$ cat src/rtl/mmio_kbd_responder_if.sv
// rtl/mmio_kbd_responder_if.sv - CPU data-bus bundle for the memory-mapped PS/2 keyboard responder
interface mmio_kbd_responder_if;
    logic        ce;
    logic        we;
    logic [31:0] addr;
    logic [3:0]  sel;
    logic [31:0] data_i;
    logic [31:0] data_o;
    logic        hit;

    modport master (output ce, output we, output addr, output sel, output data_i,
                    input data_o, input hit);
    modport slave  (input ce, input we, input addr, input sel, input data_i,
                    output data_o, output hit);
endinterface

$ cat src/rtl/mmio_kbd_responder.sv
// rtl/mmio_kbd_responder.sv - PS/2 keyboard receiver with scan-code FIFO behind an 8-byte MMIO window
// Optional break-code filtering is built when KBD_BREAK_FILTER_EN is defined.
module mmio_kbd_responder #(
    parameter logic [31:0] BASE_ADDR = 32'h0020_0000,
    parameter int          FIFO_AW   = 4,
    parameter int          TIMEOUT   = 50000
) (
    input  logic                  i_clk,
    input  logic                  i_rst,
    mmio_kbd_responder_if.slave   bus,
    input  logic                  i_ps2_clk,
    input  logic                  i_ps2_data,
    output logic                  o_irq
);
    localparam int DEPTH = 1 << FIFO_AW;
    localparam int TW    = $clog2(TIMEOUT + 1);

    typedef enum logic [1:0] {ST_IDLE, ST_SHIFT, ST_CHECK} state_t;

    state_t             r_state, w_next;
    logic [1:0]         r_ps2c_sync, r_ps2d_sync;
    logic               r_ps2c_prev;
    logic [9:0]         r_shift;
    logic [3:0]         r_bitcnt;
    logic [TW-1:0]      r_tcnt;
    logic [7:0]         r_mem [DEPTH];
    logic [FIFO_AW-1:0] r_wr_ptr, r_rd_ptr;
    logic [FIFO_AW:0]   r_count;
    logic               r_ovf, r_perr, r_irq, r_rd_sel_d;
    logic [8:0]         r_hold;

    logic        w_fall, w_ps2d, w_check, w_valid, w_frame_ok, w_push;
    logic        w_full, w_empty, w_do_push, w_do_pop, w_pop;
    logic [31:0] w_off;
    logic        w_hit, w_rd_sel, w_wr_status;
    logic [31:0] w_status;
    logic        w_unused;

    assign w_ps2d = r_ps2d_sync[1];
    assign w_fall = r_ps2c_prev & ~r_ps2c_sync[1];

    always_ff @(posedge i_clk or negedge i_rst) begin
        if (!i_rst) begin
            r_ps2c_sync <= 2'b00;
            r_ps2d_sync <= 2'b00;
            r_ps2c_prev <= 1'b0;
        end else begin
            r_ps2c_sync <= {r_ps2c_sync[0], i_ps2_clk};
            r_ps2d_sync <= {r_ps2d_sync[0], i_ps2_data};
            r_ps2c_prev <= r_ps2c_sync[1];
        end
    end

    always_ff @(posedge i_clk or negedge i_rst) begin
        if (!i_rst) r_state <= ST_IDLE;
        else        r_state <= w_next;
    end

    always_comb begin
        w_next = r_state;
        case (r_state)
            ST_IDLE:  if (w_fall && !w_ps2d) w_next = ST_SHIFT;
            ST_SHIFT: begin
                if (w_fall && r_bitcnt == 4'd9)          w_next = ST_CHECK;
                else if (!w_fall && r_tcnt == TW'(TIMEOUT)) w_next = ST_IDLE;
            end
            ST_CHECK: w_next = ST_IDLE;
            default:  w_next = ST_IDLE;
        endcase
    end

    // Bits enter at the top so that after ten shifts d0 sits in bit 0 and stop in bit 9.
    always_ff @(posedge i_clk or negedge i_rst) begin
        if (!i_rst) begin
            r_shift  <= '0;
            r_bitcnt <= '0;
            r_tcnt   <= '0;
        end else if (r_state == ST_SHIFT) begin
            if (w_fall) begin
                r_shift  <= {w_ps2d, r_shift[9:1]};
                r_bitcnt <= r_bitcnt + 4'd1;
                r_tcnt   <= '0;
            end else begin
                r_tcnt   <= r_tcnt + TW'(1);
            end
        end else begin
            r_bitcnt <= '0;
            r_tcnt   <= '0;
        end
    end

    assign w_check    = (r_state == ST_CHECK);
    assign w_valid    = r_shift[9] & (^r_shift[8:0]);
    assign w_frame_ok = w_check & w_valid;

`ifdef KBD_BREAK_FILTER_EN
    logic r_pending;
    logic w_is_f0, w_is_e0;
    assign w_is_f0 = (r_shift[7:0] == 8'hF0);
    assign w_is_e0 = (r_shift[7:0] == 8'hE0);
    // F0 arms the filter; the following non-prefix byte (the break code) is swallowed.
    assign w_push  = w_frame_ok & ~w_is_f0 & (w_is_e0 | ~r_pending);

    always_ff @(posedge i_clk or negedge i_rst) begin
        if (!i_rst)                       r_pending <= 1'b0;
        else if (w_frame_ok && w_is_f0)   r_pending <= 1'b1;
        else if (w_frame_ok && !w_is_e0)  r_pending <= 1'b0;
    end
`else
    assign w_push = w_frame_ok;
`endif

    assign w_full    = (r_count == (FIFO_AW + 1)'(DEPTH));
    assign w_empty   = (r_count == '0);
    assign w_do_push = w_push & ~w_full;
    assign w_do_pop  = w_pop & ~w_empty;

    always_ff @(posedge i_clk) begin
        if (w_do_push) r_mem[r_wr_ptr] <= r_shift[7:0];
    end

    always_ff @(posedge i_clk or negedge i_rst) begin
        if (!i_rst) begin
            r_wr_ptr <= '0;
            r_rd_ptr <= '0;
            r_count  <= '0;
        end else begin
            if (w_do_push) r_wr_ptr <= r_wr_ptr + 1'b1;
            if (w_do_pop)  r_rd_ptr <= r_rd_ptr + 1'b1;
            if (w_do_push && !w_do_pop)      r_count <= r_count + 1'b1;
            else if (!w_do_push && w_do_pop) r_count <= r_count - 1'b1;
        end
    end

    assign w_off       = bus.addr - BASE_ADDR;
    assign w_hit       = bus.ce && (w_off < 32'd8);
    assign w_rd_sel    = w_hit & ~bus.we & ~bus.addr[2];
    assign w_pop       = w_rd_sel & ~r_rd_sel_d;
    assign w_wr_status = w_hit & bus.we & bus.addr[2] & bus.sel[0];

    // The popped word is latched so a long read keeps showing the byte it consumed.
    always_ff @(posedge i_clk or negedge i_rst) begin
        if (!i_rst) begin
            r_rd_sel_d <= 1'b0;
            r_hold     <= '0;
            r_ovf      <= 1'b0;
            r_perr     <= 1'b0;
            r_irq      <= 1'b0;
        end else begin
            r_rd_sel_d <= w_rd_sel;
            if (w_pop) r_hold <= w_empty ? 9'd0 : {1'b1, r_mem[r_rd_ptr]};
            if (w_push && w_full)                     r_ovf <= 1'b1;
            else if (w_wr_status && bus.data_i[2])    r_ovf <= 1'b0;
            if (w_check && !w_valid)                  r_perr <= 1'b1;
            else if (w_wr_status && bus.data_i[3])    r_perr <= 1'b0;
            r_irq <= ~w_empty;
        end
    end

    assign w_status = {16'd0, 8'(r_count), 4'd0, r_perr, r_ovf, w_full, ~w_empty};

    always_comb begin
        bus.data_o = 32'd0;
        if (w_hit) begin
            if (bus.addr[2])                 bus.data_o = w_status;
            else if (w_rd_sel && r_rd_sel_d) bus.data_o = {23'd0, r_hold};
            else if (!w_empty)               bus.data_o = {23'd0, 1'b1, r_mem[r_rd_ptr]};
        end
    end

    assign bus.hit  = w_hit;
    assign o_irq    = r_irq;
    assign w_unused = &{1'b0, bus.sel[3:1], bus.data_i[31:4], bus.data_i[1:0]};
endmodule

$ cat src/flat_wrapper.sv
// flat-port wrapper written by rule: the top's interface ports become plain ports
module mmio_kbd_responder_flat 
#(
    parameter logic [31:0] BASE_ADDR = 32'h0020_0000,
    parameter int          FIFO_AW   = 4,
    parameter int          TIMEOUT   = 50000
)
  (i_clk, i_rst, i_ps2_clk, i_ps2_data, o_irq, bus_ce, bus_we, bus_addr, bus_sel, bus_data_i, bus_data_o, bus_hit);
  mmio_kbd_responder_if bus_i ();
  input  logic i_clk;
  input  logic i_rst;
  input  logic i_ps2_clk;
  input  logic i_ps2_data;
  output logic o_irq;
  input wire logic [$bits(bus_i.ce)-1:0] bus_ce;
  input wire logic [$bits(bus_i.we)-1:0] bus_we;
  input wire logic [$bits(bus_i.addr)-1:0] bus_addr;
  input wire logic [$bits(bus_i.sel)-1:0] bus_sel;
  input wire logic [$bits(bus_i.data_i)-1:0] bus_data_i;
  output wire logic [$bits(bus_i.data_o)-1:0] bus_data_o;
  output wire logic [$bits(bus_i.hit)-1:0] bus_hit;
  assign bus_i.ce = bus_ce;
  assign bus_i.we = bus_we;
  assign bus_i.addr = bus_addr;
  assign bus_i.sel = bus_sel;
  assign bus_i.data_i = bus_data_i;
  assign bus_data_o = bus_i.data_o;
  assign bus_hit = bus_i.hit;
  mmio_kbd_responder #(.BASE_ADDR(BASE_ADDR), .FIFO_AW(FIFO_AW), .TIMEOUT(TIMEOUT)) u_core (.i_clk(i_clk), .i_rst(i_rst), .bus(bus_i), .i_ps2_clk(i_ps2_clk), .i_ps2_data(i_ps2_data), .o_irq(o_irq));
endmodule
$ cat config.mk
export PLATFORM = ihp-sg13g2
export DESIGN_NAME = mmio_kbd_responder_flat
export DESIGN_NICKNAME = d
export VERILOG_FILES = /design/src/rtl/mmio_kbd_responder_if.sv /design/src/rtl/mmio_kbd_responder.sv /design/src/flat_wrapper.sv
export SDC_FILE = /design/constraint.sdc
export NUM_CORES = 1
export LEC_CHECK = 0
export ABC_AREA = 1
export BUFFER_PORTS_ARGS = -buffer_cell sg13g2_buf_2
export CORE_MARGIN = 24
export CORE_UTILIZATION = 45
export CTS_BUF_LIST = sg13g2_buf_16
export CTS_CLUSTER_DIAMETER = 120
export DETAILED_ROUTE_END_ITERATION = 7
export PLACE_DENSITY = 0.67
export SYNTH_ARGS = -nofsm -noshare
export SYNTH_HDL_FRONTEND = slang
export SYNTH_SLANG_ARGS = --single-unit
$ cat constraint.sdc
create_clock -name i_clk -period 3 [get_ports i_clk]
set_clock_uncertainty 0.1 [all_clocks]
set_input_delay 0.15 -clock i_clk [delete_from_list [all_inputs] [get_ports i_clk]]
set_output_delay 0.15 -clock i_clk [all_outputs]
set_load 0.02 [all_outputs]
==> flow_metrics.py <==
metrics = {
    "status": {
        "run_status": "finished, violations left",
        "failing_checks": "max-fanout violations",
    },
    "die": {
        "fp.coreArea_mm2": 0.0378,
        "floorplan.rows": 51,
        "nWellTaps": 0,
        "initial_core_util_pct": 45.9,
        "chipHeight_um": 244,
        "io_pins": 108,
        "die_w_um": 244,
        "fp.dieArea_mm2": 0.0598,
    },
    "sta": {
        "final-hold-violation-count": 0,
        "maxSlewViolCount": 0,
        "unrepaired_setup_endpoints_after_global_routing": "false",
        "max_fanout_violation_count": 1,
        "totalNegativeSetupSlack_ns": 0,
        "setup-violations-final": 0,
        "final.min_clock_period_ns": 2.24,
        "max_freq_mhz": 446,
        "fin_crit_share_pct": 74.8,
        "worst-slew-pin-transition_ns": 0.342,
        "worst_hold_slack_ns": 0.0571,
        "timing.final.ws_setup_ns": 0.756,
        "maxSlewHeadroom_pct": 86.4,
    },
    "grt": {
        "first_global_vias": 7834,
        "groute.usage.overall_pct": 7.28,
        "grt_max_degree": 17,
        "grt_first_pass_wirelength_um": 50600,
        "grt-ovfl-total": 0,
        "grt_antenna_before_repair": 0,
    },
    "worst_setup_path": {
        "crit_required_ns": 2.75,
        "arrival_ns": 1.99,
        "worstSetupPathType": "register to primary output",
        "reg2regPathDepth": 13,
        "critical_path_peak_fanout": 8,
        "worstSetupStartpoint": "u_core.r_rd_ptr[0]",
        "worstReg2RegStart": "u_core.r_shift[8]",
        "worst_setup_path_end_kind": "primary output",
        "startpoint_type": "register",
    },
    "pwr": {
        "cellLeakagePower_nw": 1180,
        "pwr_cell_area_mw_per_mm2": 363,
        "vdd_ir_drop_max_v": 0.0108,
        "fin_total_pwr_mw": 7.65,
    },
    "routing": {
        "routed_wire_length_per_instance_um": 24.0,
        "vias": 7749,
        "routedLengthmetal2_um": 16900,
        "ant_nets": 0,
        "drt_iter0_markers": 387,
        "detailroute.wirelength.metal3_um": 14900,
        "avgViaCountPerCell": 5.67,
        "dr_wl_metal4_um": 891,
        "remaining_drc_errors": 0,
        "drt-total-wl_um": 32800,
        "drt_first_pass_iters": 4,
    },
    "clock_network": {
        "cts-root-buf": "sg13g2_buf_16",
        "cts-htree-levels": 5,
        "clk_path_buf_depth": 3,
        "register_clock_pin_slew_on_the_reported_worst_setup_and_hold_paths_ns": 0.02,
        "clkLatencyLatePin_ns": 0.29,
        "tritoncts": "built",
        "count_of_clock_tree_sinks": 191,
        "tritoncts.num_buffers": 49,
        "cts.repair_timing.setup_buffer_count": 0,
    },
    "run": {
        "drv_cap": 0,
    },
    "logic_synthesis": {
        "synth_seq_cells": 191,
        "yosysSeqAreaShare_pct": 53.9,
        "ys_types": 34,
        "synth.avg_cell_area_um2": 15.8,
        "synth-compound-area-share_pct": 12.1,
        "post_synth_inst_count": 1096,
        "post_synth_mux_area_share_pct": 0.209,
        "synth_simple_gate_area_share_pct": 25.5,
        "yosysWarnings": 1,
        "main_combinational_cell_family_by_area_after_synthesis": "simple AND/OR/NAND/NOR gates",
        "syn_area_mm2": 0.0174,
        "xor_xnor_portion_of_the_synthesized_cell_area_pct": 1.34,
        "synth-main-ff-cell": "sg13g2_dfrbpq_1",
    },
    "cells_and_area": {
        "layout-area-overhead-vs-synth_pct": 21.3,
        "layout_commonest_cell": "sg13g2_nand2_1",
        "antennaDiodeCount": 0,
        "nFillCells": 2058,
        "final_cell_mix": "208 x sg13g2_nand2_1, 191 x sg13g2_dfrbpq_1, 158 x sg13g2_o21ai_1",
        "layout-drive-gt1-share_pct": 11.5,
        "final_nets": 1442,
        "instances_no_fill": 1367,
    },
    "placed_design": {
        "place.detailed.hpwl_um": 24900,
        "post-place-cells": 1311,
        "post-place-ws_ns": 0.893,
        "portBuffers": 53,
        "routabilityCongestion": 0.536,
    },
    "min_path": {
        "worst_hold_path_cell_count": 4,
        "min_path_type": "input port to register",
        "worstHoldStart": "bus_sel[0]",
    },
}
==> logic make-up (layout without fill, tap and decap cells) <==
group                  Yosys count  count (layout)
AO/OA/AOI/OAI                  224             224
buffers and inverters          138             264
multiplexers                     2               2
other                            2             147
XOR/XNOR                        16              16
flip-flops                     191             191
AND/OR/NAND/NOR                523             523
==> sequential cells by signal, indices dropped and copies added, names as in the netlist <==
name / count
u_core.r_perr: 1
u_core.r_rd_sel_d: 1
u_core.r_state: 2
u_core.r_wr_ptr: 4
u_core.r_ovf: 1
u_core.r_hold: 9
u_core.r_mem: 128
u_core.r_count: 5
u_core.r_tcnt: 16
u_core.r_ps2d_sync: 2
u_core.r_shift: 10
u_core.r_rd_ptr: 4
u_core.r_bitcnt: 4
u_core.r_ps2c_prev: 1
u_core.r_ps2c_sync: 2
u_core.o_irq: 1
==> metal layers <==
metal	GRT usage, %	vias up	share of wire, %
Metal2	17.5	3435	52
Metal3	12.1	148	46
Metal4	0.0733	0	2.7
Metal5	0	-	0
Metal1	-	4166	-
==> report_power, final <==
group	switching, mW	internal (mW)
registers	0.0710	3.61
logic	0.485	0.200
clock network	0.916	2.37
==> synthesized netlist by cell type (3+ instances only) <==
cell / number / area share [%]
sg13g2_buf_8: 15 / 2.0
sg13g2_nand4_1: 5 / 0.31
sg13g2_buf_1: 57 / 2.4
sg13g2_a22oi_1: 10 / 0.62
sg13g2_nand2_2: 32 / 2.0
sg13g2_nor3_2: 3 / 0.28
sg13g2_inv_1: 57 / 1.8
sg13g2_xor2_1: 3 / 0.25
sg13g2_a21oi_1: 42 / 2.2
sg13g2_nand2_1: 208 / 8.7
sg13g2_nor3_1: 24 / 1.3
sg13g2_nor2b_1: 5 / 0.26
sg13g2_nand3_1: 100 / 5.2
sg13g2_nor2_2: 11 / 0.69
sg13g2_nor4_1: 7 / 0.44
sg13g2_xnor2_1: 13 / 1.1
sg13g2_a21o_1: 11 / 0.80
sg13g2_nor2_1: 52 / 2.2
sg13g2_nand2b_1: 67 / 3.5
sg13g2_o21ai_1: 158 / 8.3
sg13g2_dfrbpq_1: 191 / 54
sg13g2_buf_4: 6 / 0.50
sg13g2_and3_1: 3 / 0.22
==> timing repair <==
item / 4_1_cts / 5_1_grt
endpoints found under the hold margin: 8 / 0
hold buffers: 6 / 0
gates resized for setup: 0 / 0
==> critical path, stage by stage (launching register included) <==
cell,delay (ns)
sg13g2_dfrbpq_1,0.23
sg13g2_buf_1,0.23
sg13g2_buf_1,0.23
sg13g2_buf_1,0.21
sg13g2_nand2b_1,0.09
sg13g2_nand3_1,0.06
sg13g2_nand3_1,0.09
sg13g2_nand3_1,0.07
sg13g2_a21oi_1,0.12
sg13g2_inv_1,0.08
sg13g2_a21o_1,0.12
sg13g2_a21oi_1,0.06
sg13g2_buf_2,0.10
==> through the flow <==
step	cell area (um2)	util (%)
detailed placement	18700	49.5
floorplan	18400	-
finish	21100	55.6
global route	21100	55.6
CTS	21100	55.6
global placement	18700	49.5
==> worst paths after layout <==
kind                                    endpoint  slack, ns
min in group asynchronous      u_core.r_count[1]       0.34
setup / recovery                   bus_data_o[3]       0.76
hold / removal                      u_core.r_ovf       0.06
setup reg to reg              u_core.r_mem[1][4]       0.89
hold reg to reg            u_core.r_ps2c_sync[1]       0.09
max in group asynchronous  u_core.r_ps2d_sync[0]       1.71
==> layout make-up <==
type,instances,area [um2],area share [%]
sequential,191,9360,44.4
multi-input combinational,765,6800,32.3
clock buffer,49,2220,10.6
timing repair buffer,154,1270,6.03
tie,147,1070,5.07
inverter,60,339,1.61
clock inverter,1,5.44,0.0258
Note: power is estimated with default switching activity, not from simulation.
